==> src/rtl/calc_key_sequencer_if.sv <==
// rtl/calc_key_sequencer_if.sv - key sequencer bus bundle (oct_mode present only with CALC_OCTAL_EN)
interface calc_key_sequencer_if #(
  parameter int N_DIGITS = 4
);
  localparam int W = 4 * N_DIGITS;

  // cursor / ALU side inputs to the sequencer
  logic         select;
  logic [4:0]   val;
  logic [W-1:0] result;
`ifdef CALC_OCTAL_EN
  logic         oct_mode;
`endif

  // sequencer outputs
  logic [W-1:0] operand_a;
  logic [W-1:0] operand_b;
  logic [2:0]   op_sel;
  logic         exe;
  logic [W-1:0] display;
  logic         restriction;
  logic [1:0]   state;

  // environment side: cursor, ALU and display
  modport master (
`ifdef CALC_OCTAL_EN
    output oct_mode,
`endif
    output select, val, result,
    input  operand_a, operand_b, op_sel, exe, display, restriction, state
  );

  // sequencer side
  modport slave (
`ifdef CALC_OCTAL_EN
    input  oct_mode,
`endif
    input  select, val, result,
    output operand_a, operand_b, op_sel, exe, display, restriction, state
  );
endinterface

==> src/rtl/calc_key_sequencer.sv <==
// rtl/calc_key_sequencer.sv - hex calculator key entry FSM (octal entry guarded by CALC_OCTAL_EN)
module calc_key_sequencer #(
  parameter int N_DIGITS = 4
) (
  input  logic                 i_clk,
  input  logic                 i_rst,
  calc_key_sequencer_if.slave  bus
);
  localparam int W  = 4 * N_DIGITS;
  localparam int CW = $clog2(N_DIGITS + 1);
  localparam logic [CW-1:0] MAX_CNT = CW'(N_DIGITS);

  typedef enum logic [1:0] {
    S_A   = 2'd0,
    S_B   = 2'd1,
    S_RES = 2'd2
  } state_t;

  state_t        r_state;
  logic          r_select_d;
  logic [W-1:0]  r_operand_a;
  logic [W-1:0]  r_operand_b;
  logic [2:0]    r_op_sel;
  logic          r_exe;
  logic [CW-1:0] r_count_a;
  logic [CW-1:0] r_count_b;

  logic          w_press;
  logic [3:0]    w_digit;
  logic          w_digit_ok;
  logic          w_is_digit;
  logic          w_is_op;
  logic [2:0]    w_op_code;
  logic          w_is_exe;
  logic          w_is_ce;
  logic          w_is_clr;
  logic [W-1:0]  w_display;

  assign w_press = bus.select && !r_select_d;
  assign w_digit = bus.val[3:0];

`ifdef CALC_OCTAL_EN
  // Octal mode refuses 8-F even if the cursor somehow lands on one.
  assign w_digit_ok      = !(bus.oct_mode && w_digit[3]);
  assign bus.restriction = bus.oct_mode;
`else
  assign w_digit_ok      = 1'b1;
  assign bus.restriction = 1'b0;
`endif

  assign w_is_digit = !bus.val[4] && w_digit_ok;
  assign w_is_exe   = (bus.val == 5'h13);
  assign w_is_ce    = (bus.val == 5'h16);
  assign w_is_clr   = (bus.val == 5'h17);

  // Map operator key codes onto the ALU op_sel encoding.
  always_comb begin
    w_is_op   = 1'b1;
    w_op_code = 3'd0;
    case (bus.val)
      5'h10:   w_op_code = 3'd0;
      5'h14:   w_op_code = 3'd1;
      5'h11:   w_op_code = 3'd2;
      5'h12:   w_op_code = 3'd3;
      5'h15:   w_op_code = 3'd4;
      default: w_is_op   = 1'b0;
    endcase
  end

  // Entry FSM: one key code acted on per select rising edge; exe is a registered one-cycle strobe.
  always_ff @(posedge i_clk or posedge i_rst) begin
    if (i_rst) begin
      r_state     <= S_A;
      r_select_d  <= 1'b0;
      r_operand_a <= '0;
      r_operand_b <= '0;
      r_op_sel    <= 3'd0;
      r_exe       <= 1'b0;
      r_count_a   <= '0;
      r_count_b   <= '0;
    end else begin
      r_select_d <= bus.select;
      r_exe      <= 1'b0;
      if (w_press) begin
        if (w_is_clr) begin
          // select_d keeps tracking select so a held CLR press is not seen twice.
          r_state     <= S_A;
          r_operand_a <= '0;
          r_operand_b <= '0;
          r_op_sel    <= 3'd0;
          r_count_a   <= '0;
          r_count_b   <= '0;
        end else begin
          case (r_state)
            S_A: begin
              if (w_is_digit) begin
                if (r_count_a < MAX_CNT) begin
                  r_operand_a <= {r_operand_a[W-5:0], w_digit};
                  r_count_a   <= r_count_a + CW'(1);
                end
              end else if (w_is_op) begin
                // An empty operand A simply enters the operation as zero.
                r_op_sel    <= w_op_code;
                r_operand_b <= '0;
                r_count_b   <= '0;
                r_state     <= S_B;
              end else if (w_is_ce) begin
                r_operand_a <= '0;
                r_count_a   <= '0;
              end
            end
            S_B: begin
              if (w_is_digit) begin
                if (r_count_b < MAX_CNT) begin
                  r_operand_b <= {r_operand_b[W-5:0], w_digit};
                  r_count_b   <= r_count_b + CW'(1);
                end
              end else if (w_is_op) begin
                r_op_sel <= w_op_code;
              end else if (w_is_exe) begin
                r_exe   <= 1'b1;
                r_state <= S_RES;
              end else if (w_is_ce) begin
                r_operand_b <= '0;
                r_count_b   <= '0;
              end
            end
            S_RES: begin
              if (w_is_digit) begin
                r_operand_a <= {{(W-4){1'b0}}, w_digit};
                r_count_a   <= CW'(1);
                r_operand_b <= '0;
                r_count_b   <= '0;
                r_state     <= S_A;
              end else if (w_is_op) begin
                // Chain: the previous result becomes operand A of the new operation.
                r_operand_a <= bus.result;
                r_op_sel    <= w_op_code;
                r_operand_b <= '0;
                r_count_b   <= '0;
                r_state     <= S_B;
              end else if (w_is_ce) begin
                r_operand_a <= '0;
                r_operand_b <= '0;
                r_count_a   <= '0;
                r_count_b   <= '0;
                r_state     <= S_A;
              end
            end
            default: r_state <= S_A;
          endcase
        end
      end
    end
  end

  // Display follows the operand being edited; S_B shows A until B gets its first digit.
  always_comb begin
    w_display = r_operand_a;
    case (r_state)
      S_A:     w_display = r_operand_a;
      S_B:     w_display = (r_count_b != '0) ? r_operand_b : r_operand_a;
      S_RES:   w_display = bus.result;
      default: w_display = r_operand_a;
    endcase
  end

  assign bus.operand_a = r_operand_a;
  assign bus.operand_b = r_operand_b;
  assign bus.op_sel    = r_op_sel;
  assign bus.exe       = r_exe;
  assign bus.display   = w_display;
  assign bus.state     = r_state;
endmodule
==> src/flat_wrapper.sv <==
// flat-port wrapper written by rule: the top's interface ports become plain ports
module calc_key_sequencer_flat 
#(
  parameter int N_DIGITS = 4
)
  (i_clk, i_rst, bus_select, bus_val, bus_result, bus_operand_a, bus_operand_b, bus_op_sel, bus_exe, bus_display, bus_restriction, bus_state);
  calc_key_sequencer_if #(.N_DIGITS(N_DIGITS)) bus_i ();
  input  logic i_clk;
  input  logic i_rst;
  input wire logic [$bits(bus_i.select)-1:0] bus_select;
  input wire logic [$bits(bus_i.val)-1:0] bus_val;
  input wire logic [$bits(bus_i.result)-1:0] bus_result;
  output wire logic [$bits(bus_i.operand_a)-1:0] bus_operand_a;
  output wire logic [$bits(bus_i.operand_b)-1:0] bus_operand_b;
  output wire logic [$bits(bus_i.op_sel)-1:0] bus_op_sel;
  output wire logic [$bits(bus_i.exe)-1:0] bus_exe;
  output wire logic [$bits(bus_i.display)-1:0] bus_display;
  output wire logic [$bits(bus_i.restriction)-1:0] bus_restriction;
  output wire logic [$bits(bus_i.state)-1:0] bus_state;
  assign bus_i.select = bus_select;
  assign bus_i.val = bus_val;
  assign bus_i.result = bus_result;
  assign bus_operand_a = bus_i.operand_a;
  assign bus_operand_b = bus_i.operand_b;
  assign bus_op_sel = bus_i.op_sel;
  assign bus_exe = bus_i.exe;
  assign bus_display = bus_i.display;
  assign bus_restriction = bus_i.restriction;
  assign bus_state = bus_i.state;
  calc_key_sequencer #(.N_DIGITS(N_DIGITS)) u_core (.i_clk(i_clk), .i_rst(i_rst), .bus(bus_i));
endmodule
==> config.mk <==
export PLATFORM = ihp-sg13g2
export DESIGN_NAME = calc_key_sequencer_flat
export DESIGN_NICKNAME = d
export VERILOG_FILES = /design/src/rtl/calc_key_sequencer_if.sv /design/src/rtl/calc_key_sequencer.sv /design/src/flat_wrapper.sv
export SDC_FILE = /design/constraint.sdc
export NUM_CORES = 1
export LEC_CHECK = 0
export BUFFER_PORTS_ARGS = -buffer_cell sg13g2_buf_4
export CAP_MARGIN = 30
export CORE_UTILIZATION = 49
export CTS_CLUSTER_SIZE = 7
export DETAILED_ROUTE_END_ITERATION = 16
export GPL_TIMING_DRIVEN = 0
export PLACE_DENSITY = 0.82
export SYNTH_ARGS = -nofsm -noshare
export SYNTH_HDL_FRONTEND = slang
export SYNTH_SLANG_ARGS = --single-unit
==> constraint.sdc <==
create_clock -name i_clk -period 1.3 [get_ports i_clk]
set_input_delay 0.26 -clock i_clk [delete_from_list [all_inputs] [get_ports i_clk]]
set_output_delay 0.26 -clock i_clk [all_outputs]
set_load 0.01 [all_outputs]
==> flow_summary.yaml, run 1 <==
detailed_routing:
  wl_metal3_um: 6630
  dr.max_layer_used: "Metal5"
  dr.pass1.iters: 5
  dr_wl_metal4_um: 1630
  wl_per_cell_um: 30.5
  routed_via_density: 6.65
  drc: 0
  drtIter0Drc: 412
  via_count: 3486
  wl_metal2_um: 7680
  routed_wl_um: 16000
  ant_nets: 0
power:
  ir_drop_uv: 15200
  pwr_density_cell_mw_per_mm2: 961
  cellLeakagePower_nw: 223
sta:
  fmax_mhz: 653
  drv_fanout: 0
  fin_hold_ws_ns: 0.120
  slew_viol_final: 0
  finalSetupViolations: 37
  tightest_slew_ns: 0.282
  rsz0062_at_grt: "true"
  tns_ns: -4.35
  slew_headroom_pct: 88.8
  timing.final.ws_setup_ns: -0.230
  finClkSkew_ns: 0.00786
  min_period_over_period_pct: 118
  fin_crit_ns: 1.53
  hold_viol_final: 0
placement:
  io_buffers: 77
  dpl.hpwl_um: 11200
  place_ws_ns: -0.690
  dpl_cell_area_sq_mm: 0.00636
  gp_congestion: 0.507
synth:
  synth-seq-cells: 45
  synth.distinct_cells: 33
  yosysTopAreaCell: "dfrbpq_1"
  netlist_area_sq_mm: 0.00504
  synth.area.top_cells: "dfrbpq_1 44%, o21ai_1 11%, nand2_1 9.4%"
  synth.avg_cell_area_sq_um: 13.9
  syn-num-nets: 387
  seq_area_frac_synth_pct: 43.7
  synth_top_area_share_pct: 43.7
  syn_inst: 363
  yosysWarnings: 1
global_route:
  grt_max_degree: 9
  gr-total-overflow: 0
  grt_usage_pct: 11.4
  grt_pass1_wl_um: 23100
  antenna_found_initial: 0
  grt_pass1_vias: 3154
status:
  status: "finished, violations left"
  violations: "setup timing"
floorplan:
  initial_core_util_pct: 50.9
  io_pins: 79
  die_area_sq_mm: 0.0186
  taps: 0
  coreArea_sq_mm: 0.00991
  die_y_um: 136
  die_x_um: 136
  std_cell_rows: 26
clock_network:
  clk_latency_ns: 0.23
  cts_buffers: 9
  root_buffer: "buf_4"
  clockBufferDepth: 2
  cts_tree: "done"
  clk_pin_slew_ns: 0.05
  cts_htree_levels: 3
  clkSinkCount: 45
  hold_buffers: 0
worst_setup_path:
  worstSetupStartpointType: "register"
  cp_max_fo: 6
  crit_arrival_ns: 1.27
  crit_type: "register to output pin"
  required_ns: 1.04
  crit_path_end_kind: "output pin"
  path_cells: "nor3_1, nor2_2, buf_8, nor2_2, buf_8, buf_1, nand2_2, nand3_1, buf_4"
  r2r_setup_slack_ns: -0.07
  slowest_stage: "dfrbpq_1"
  crit_buf_inv: 4
  slowest_delay_ns: 0.22
  path_delay_family: "simple AND/OR/NAND/NOR gates"
final_layout:
  insertedDiodeCount: 0
  area_growth_pct: 53.0
  layout-drive-gt1-share_pct: 34.5
  num-nets-final: 547
  finalInstanceArea_sq_mm: 0.00771
job:
  cap_violations: 0
min_path:
  hold_path_class: "input port to register"
-- synth_stat cells --
master and number:
a21o_1 1, a21oi_1 12, a21oi_2 2, a221oi_1 4
a22oi_1 15, and2_1 6, and3_1 10, and4_1 1
buf_1 15, buf_2 3, buf_4 3, buf_8 3
dfrbpq_1 45, inv_1 39, mux2_1 4, nand2_1 65
nand2b_1 7, nand2b_2 1, nand3_1 14, nand3b_1 2
nand4_1 7, nor2_1 10, nor2_2 1, nor2b_1 7
nor3_1 15, nor3_2 1, nor4_1 1, o21ai_1 60
or2_1 4, or3_1 1, tielo 1, xnor2_1 2
xor2_1 1
-- path summary, 6_finish.rpt --
check                                                 from                                   end  depth (start not counted)
setup reg to reg           u_core.bus.state[0]$_DFFE_PP0P_  u_core.bus.operand_b[14]$_DFFE_PP0P_                         11
hold reg to reg            u_core.r_count_a[2]$_DFFE_PP0P_       u_core.r_count_a[2]$_DFFE_PP0P_                          2
max in group asynchronous                            i_rst  u_core.bus.operand_b[14]$_DFFE_PP0P_                          6
hold / removal                                  bus_select           u_core.r_select_d$_DFF_PP0_                          1
setup / recovery           u_core.r_count_b[1]$_DFFE_PP0P_                        bus_display[5]                          9
min in group asynchronous                            i_rst   u_core.bus.operand_a[9]$_DFFE_PP0P_                          3
-- cell type report --
cell class / instances / area [sq um]
Multi-Input combinational cell: 254 / 2520
Timing Repair Buffer: 153 / 2280
Fill cell: 396 / 2200
Clock inverter: 3 / 16.3
Sequential cell: 45 / 2210
Clock buffer: 9 / 131
Tie cell: 1 / 7.26
Buffer: 20 / 328
Inverter: 39 / 212
-- per-stage QoR --
stage | power (W) | utilization [%] | cells
5_1_grt | 0.00773 | 77.8 | 524
4_1_cts | 0.00709 | 74.5 | 504
3_3_place_gp | 0.00510 | 62.2 | 440
3_5_place_dp | 0.00526 | 64.2 | 467
6_report | 0.00741 | 77.8 | 524
2_1_floorplan | 0.00390 | - | 363
-- registers in the layout, summed over array words and instances (netlist names) --
signal / cells
u_core.bus.operand_b: 16
u_core.bus.state: 2
u_core.r_count_a: 3
u_core.bus.exe: 1
u_core.bus.op_sel: 3
u_core.bus.operand_a: 16
u_core.r_select_d: 1
u_core.r_count_b: 3
-- kinds of logic after synthesis --
family / synth area share (%)
AOI/OAI and AO/OA: 18.2
xor gates and xnor gates: 0.864
buffers and inverters: 9.18
DFF: 43.7
muxes: 1.44
other: 0.144
and+or+nand+nor: 26.5
-- power breakdown --
group	switching, W	total (W)	internal [W]
registers	0.000364	0.00287	0.00251
clock network	0.000323	0.000585	0.000262
logic	0.00169	0.00396	0.00227
total	0.00237	0.00741	0.00504
-- cell usage in the layout (no fill, tap or decap), types with 7 or more instances in the layout --
cell       n
a21oi_1   10
a22oi_1   15
and3_1    10
buf_1     51
buf_16     8
buf_2     14
buf_4     76
buf_8     33
dfrbpq_1  42
inv_1     42
nand2_1   36
nand2_2   29
nand3_1   14
nand4_1    7
nor2_1     7
nor3_1    15
o21ai_1   60
-- metal layers --
metal,GRT usage (%),vias to the layer above
Metal4,0.355,9
Metal5,0,-
Metal1,-,1585
Metal3,16.1,264
Metal2,31.0,1628
-- timing repair --
action / in CTS / in global routing
gates resized for setup: 102 / 39
setup endpoints to repair: 54 / 54
setup buffers: 26 / 25
endpoints found under the hold margin: 0 / 0
pin swaps: 13 / 12
No activity file was read; power rests on OpenSTA's default activity.
==> run 2, diff against run 1 <==
--- a/config.mk
+++ b/config.mk
@@ -12,6 +12,7 @@
 export DETAILED_ROUTE_END_ITERATION = 16
 export GPL_TIMING_DRIVEN = 0
 export PLACE_DENSITY = 0.82
+export SKIP_CTS_REPAIR_TIMING = 1
 export SYNTH_ARGS = -nofsm -noshare
 export SYNTH_HDL_FRONTEND = slang
 export SYNTH_SLANG_ARGS = --single-unit
==> run 2 against run 1 <==
Highest routed layer is now Metal4. The run still ends with setup timing unresolved. Sequential share of layout area is 1.7 points higher. Via count shrank 5.9%. Die area unchanged. Clock power rose by 0.7%.
==> flow_summary.yaml, run 2 (same netlist as run 1, synthesis figures left out) <==
status:
  status: "finished, violations left"
  violations: "setup timing"
placement:
  io_buffers: 77
  dpl_cell_area_sq_mm: 0.00636
  place_ws_ns: -0.690
  gp_congestion: 0.507
  dpl.hpwl_um: 11200
sta:
  finClkSkew_ns: 0.00946
  fin_crit_ns: 1.58
  slew_viol_final: 0
  finalSetupViolations: 40
  slew_headroom_pct: 90.5
  min_period_over_period_pct: 122
  drv_fanout: 0
  fmax_mhz: 631
  tightest_slew_ns: 0.239
  fin_hold_ws_ns: 0.120
  timing.final.ws_setup_ns: -0.284
  hold_viol_final: 0
  rsz0062_at_grt: "true"
final_layout:
  finalInstanceArea_sq_mm: 0.00729
  final_cell_mix: "86 x buf_4, 60 x o21ai_1, 57 x buf_1, 47 x nand2_1"
  area_growth_pct: 44.6
  num-nets-final: 543
  insertedDiodeCount: 0
  layout-drive-gt1-share_pct: 30.0
  layout_commonest_cell: "buf_4"
  fillers: 449
worst_setup_path:
  path_common_cell: "buf_16"
  rr_worst_depth: 9
  required_ns: 1.04
  crit_path_end_kind: "output pin"
  worstSetupStartpointType: "register"
  crit_buf_inv: 8
  crit_arrival_ns: 1.32
  cp_max_fo: 8
  slowest_stage: "dfrbpq_2"
  slowest_delay_ns: 0.21
  worst_r2r_startpoint: "u_core.bus.state[0]$_DFFE_PP0P_"
  crit_type: "register to output pin"
  rr_endpoint: "u_core.bus.operand_b[15]$_DFFE_PP0P_"
  path_cells: "buf_8, buf_16, nor2b_2, buf_1, buf_2, buf_8, buf_16, buf_16, a22oi_1, nand2_2, buf_4"
  path_delay_family: "buffers and inverters"
  r2r_setup_slack_ns: -0.09
detailed_routing:
  drc: 0
  dr.pass1.iters: 4
  routed_via_density: 6.31
  via_count: 3279
  ant_nets: 0
  drtIter0Drc: 366
  routed_wl_um: 15000
  wl_per_cell_um: 28.8
global_route:
  antenna_found_initial: 0
  grt_pass1_vias: 2975
  grt_pass1_wl_um: 20800
  grt_usage_pct: 10.3
  grt_max_degree: 9
  gr-total-overflow: 0
clock_network:
  clk_pin_slew_ns: 0.05
  cts_buffers: 9
  root_buffer: "buf_4"
  cts_tree: "done"
  clockBufferDepth: 2
  clkSinkCount: 45
  cts_htree_levels: 3
  clk_latency_ns: 0.24
floorplan:
  die_x_um: 136
  taps: 0
  die_area_sq_mm: 0.0186
  die_y_um: 136
  io_pins: 79
  initial_core_util_pct: 50.9
  coreArea_sq_mm: 0.00991
  std_cell_rows: 26
power:
  pwr_density_cell_mw_per_mm2: 932
  ir_drop_uv: 8870
  cellLeakagePower_nw: 230
  p_total_w: 0.00679
min_path:
  hold_path_depth: 1
  hold_path_class: "input port to register"
  worstHoldStart: "bus_select"
  min_to: "u_core.r_select_d$_DFF_PP0_"
job:
  cap_violations: 0
[run 2: changes by cell type in the layout (fill, tap and decap cells not counted), sizes merged]
cell / delta
buf: -4
[run 2: final cells by class]
class / count / area (sq um) / area share (%)
clock inverter: 3 / 16.3 / 0.224
timing repair buffer: 148 / 1950 / 26.8
sequential: 45 / 2210 / 30.3
clock buffer: 9 / 131 / 1.79
tie: 1 / 7.26 / 0.0996
multi-input combinational: 254 / 2470 / 33.8
buffer: 21 / 298 / 4.08
inverter: 39 / 212 / 2.91
[run 2: per-stage QoR]
| stage | utilization, % | setup TNS [ns] | instances |
|---|---|---|---|
| final | 73.6 | -5.12 | 520 |
| after global placement | 62.2 | -27.31 | 440 |
| after CTS | 65.7 | -23.29 | 479 |
| after detailed placement | 64.2 | -26.93 | 467 |
| after floorplan | - | 0 | 363 |
| after global routing | 73.6 | -8.23 | 520 |
[run 2: worst max-delay path by stage]
stage                     slack [ns]                               to  cells past startpoint                       startpoint
after floorplan                 0.03  u_core.r_count_b[0]$_DFFE_PP0P_                      7                       bus_val[2]
after global placement         -0.35                   bus_display[1]                      8  u_core.bus.state[0]$_DFFE_PP0P_
after detailed placement       -0.69                   bus_display[2]                     11  u_core.bus.state[0]$_DFFE_PP0P_
after CTS                      -0.96                   bus_display[2]                     11  u_core.bus.state[0]$_DFFE_PP0P_
after global routing           -0.37                  bus_display[15]                     11  u_core.bus.state[0]$_DFFE_PP0P_
final                          -0.28                   bus_display[4]                     11  u_core.bus.state[0]$_DFFE_PP0P_
[run 2: worst register-to-register path: cells and delay by family (launching register included)]
kind	cells	stage delay, ns
AOI/OAI and AO/OA	3	0.39
buffers and inverters	4	0.36
and+or+nand+nor	2	0.30
DFF	1	0.20
[run 2: where the power goes]
part	total, W	internal, W	switching (W)
clock	0.000589	0.000262	0.000327
sequential	0.00285	0.00251	0.000344
combinational	0.00335	0.00181	0.00154
[run 2: per-layer routing]
| layer | GRT usage (%) | wire length [um] |
|---|---|---|
| Metal5 | 0 | 0 |
| Metal4 | 0 | 1330 |
| Metal3 | 15.5 | 6480 |
| Metal2 | 26.8 | 7190 |
==> run 3, diff against run 2 <==
--- a/config.mk
+++ b/config.mk
@@ -7,11 +7,13 @@
 export LEC_CHECK = 0
 export BUFFER_PORTS_ARGS = -buffer_cell sg13g2_buf_4
 export CAP_MARGIN = 30
-export CORE_UTILIZATION = 49
+export CELL_PAD_IN_SITES_DETAIL_PLACEMENT = 0
+export CELL_PAD_IN_SITES_GLOBAL_PLACEMENT = 1
+export CORE_UTILIZATION = 37
 export CTS_CLUSTER_SIZE = 7
 export DETAILED_ROUTE_END_ITERATION = 16
 export GPL_TIMING_DRIVEN = 0
-export PLACE_DENSITY = 0.82
+export PLACE_DENSITY = 0.81
 export SKIP_CTS_REPAIR_TIMING = 1
 export SYNTH_ARGS = -nofsm -noshare
 export SYNTH_HDL_FRONTEND = slang
==> run 3 against run 2 <==
The run still ends with setup timing unresolved. Sequential cell count stayed put. Combinational power is 2% higher. Fmax rose by 2.8%. Via count is 3.5% lower. Total power is 0.93% higher. Routed wire length shrank 0.85%. Core utilization decreased by 17 points. Setup slack gained 0.043 ns. Global-route usage fell by 1.9 points. Clock power about the same. Non-clock buffer count up 9. Register-to-register slack gained 0.07 ns. Critical path type unchanged.
==> flow_summary.yaml, run 3 (same netlist as run 1, synthesis figures left out) <==
status:
  status: "finished, violations left"
  violations: "setup timing"
power:
  ir_drop_uv: 16900
  p_clk_share_pct: 8.6
  combPwrFrac_pct: 50.0
  switching_share_pct: 31.8
  cellLeakagePower_nw: 418
  pwr_density_cell_mw_per_mm2: 923
  p_total_w: 0.00686
  p_switching_w: 0.00218
  internal_power_w: 0.00468
  pwr-share-seq_pct: 41.4
clock_network:
  clkSinkCount: 45
  cts_htree_levels: 3
  clk_pin_slew_ns: 0.05
  root_buffer: "buf_4"
  clockBufferDepth: 2
  cts_buffers: 9
  cts_tree: "done"
  clk_latency_ns: 0.24
detailed_routing:
  wl_metal2_um: 7300
  dr.pass1.iters: 4
  drc: 0
  via_count: 3165
  dr_wl_metal4_um: 746
  routed_wl_um: 14900
  wl_per_cell_um: 28.1
  ant_nets: 0
  routed_via_density: 5.98
  wl_metal3_um: 6790
  drtIter0Drc: 242
final_layout:
  layout_commonest_cell: "buf_4"
  insertedDiodeCount: 0
  area_growth_pct: 47.5
  num-nets-final: 552
  final_cell_mix: "83 x buf_4, 63 x buf_1, 60 x o21ai_1, 47 x nand2_1"
  layout-drive-gt1-share_pct: 30.6
sta:
  drv_fanout: 0
  min_period_over_period_pct: 119
  finClkSkew_ns: 0.0118
  hold_viol_final: 0
  tns_ns: -3.58
  finalSetupViolations: 26
  tightest_slew_ns: 0.252
  rsz0062_at_grt: "true"
  slew_headroom_pct: 90.0
  fmax_mhz: 649
  slew_viol_final: 0
  timing.final.ws_setup_ns: -0.242
  fin_crit_ns: 1.54
placement:
  gp_congestion: 0.555
  io_buffers: 77
  dpl.hpwl_um: 11300
  place_ws_ns: -0.715
worst_setup_path:
  crit_buf_inv: 7
  path_delay_family: "buffers and inverters"
  slowest_delay_ns: 0.21
  crit_arrival_ns: 1.28
  slowest_stage: "dfrbpq_2"
  cp_max_fo: 8
  worstSetupStartpointType: "register"
  r2r_setup_slack_ns: -0.02
  crit_path_end_kind: "output pin"
  crit_type: "register to output pin"
  required_ns: 1.04
  path_cells: "buf_8, buf_16, nor2b_2, buf_2, buf_8, nor2_2, buf_2, buf_8, nand2_2, nand2_2, buf_8"
  path_common_cell: "buf_8"
global_route:
  grt_pass1_wl_um: 21600
  grt_usage_pct: 8.34
  grt_pass1_vias: 3051
  gr-total-overflow: 0
  grt_max_degree: 9
  antenna_found_initial: 0
floorplan:
  die_y_um: 152
  die_area_sq_mm: 0.0230
  initial_core_util_pct: 38.3
  die_x_um: 152
  taps: 0
  io_pins: 79
  std_cell_rows: 30
  coreArea_sq_mm: 0.0132
job:
  cap_violations: 0
min_path:
  hold_path_class: "input port to register"
## run 3: metal layers
layer	up-vias	GRT usage, %	part of all wire (%)
Metal3	105	13.6	46
Metal1	1596	-	-
Metal2	1462	20.4	49
Metal4	2	0.237	5.0
Metal5	-	0	0.17
## run 3: cell type report
type	count	area, sq um
timing repair buffer	157	2060
tie	1	7.26
multi-input combinational	254	2480
clock buffer	9	131
fill	743	5740
sequential	45	2210
clock inverter	3	16.3
inverter	39	212
buffer	21	314
## run 3: final timing paths
check                                                 from                                   end  cells after the start
min in group asynchronous                            i_rst   u_core.bus.operand_a[9]$_DFFE_PP0P_                      3
min reg2reg                u_core.r_count_a[2]$_DFFE_PP0P_       u_core.r_count_a[2]$_DFFE_PP0P_                      2
max                        u_core.bus.state[0]$_DFFE_PP0P_                        bus_display[2]                     11
min                                             bus_select           u_core.r_select_d$_DFF_PP0_                      1
max reg2reg                u_core.bus.state[0]$_DFFE_PP0P_   u_core.bus.operand_b[2]$_DFFE_PP0P_                     11
max in group asynchronous                            i_rst  u_core.bus.operand_b[14]$_DFFE_PP0P_                      5
## run 3: power groups by stage
stage               registers [W]  logic (W)  clock network [W]
floorplan                 0.00280    0.00110                  0
global placement          0.00284    0.00231                  0
detailed placement        0.00285    0.00242                  0
CTS                       0.00282    0.00243           0.000603
global route              0.00289    0.00368           0.000671
finish                    0.00284    0.00343           0.000588
## run 3: stage by stage
stage,util [%],hold slack (ns),area [sq um],cells
2_1_floorplan,-,0.266,5040,363
3_3_place_gp,46.8,0.287,6160,440
3_5_place_dp,48.2,0.287,6350,466
4_1_cts,49.3,0.110,6500,478
5_1_grt,56.4,0.0926,7430,529
6_report,56.4,0.121,7430,529
## run 3: worst register-to-register path, stage by stage (launching register included)
cell      delay (ns)
dfrbpq_2        0.20
buf_8           0.09
buf_16          0.07
buf_1           0.08
nor2b_2         0.10
nand3_1         0.06
nand4_1         0.17
nor3_2          0.12
buf_2           0.12
buf_8           0.07
buf_8           0.07
o21ai_1         0.05
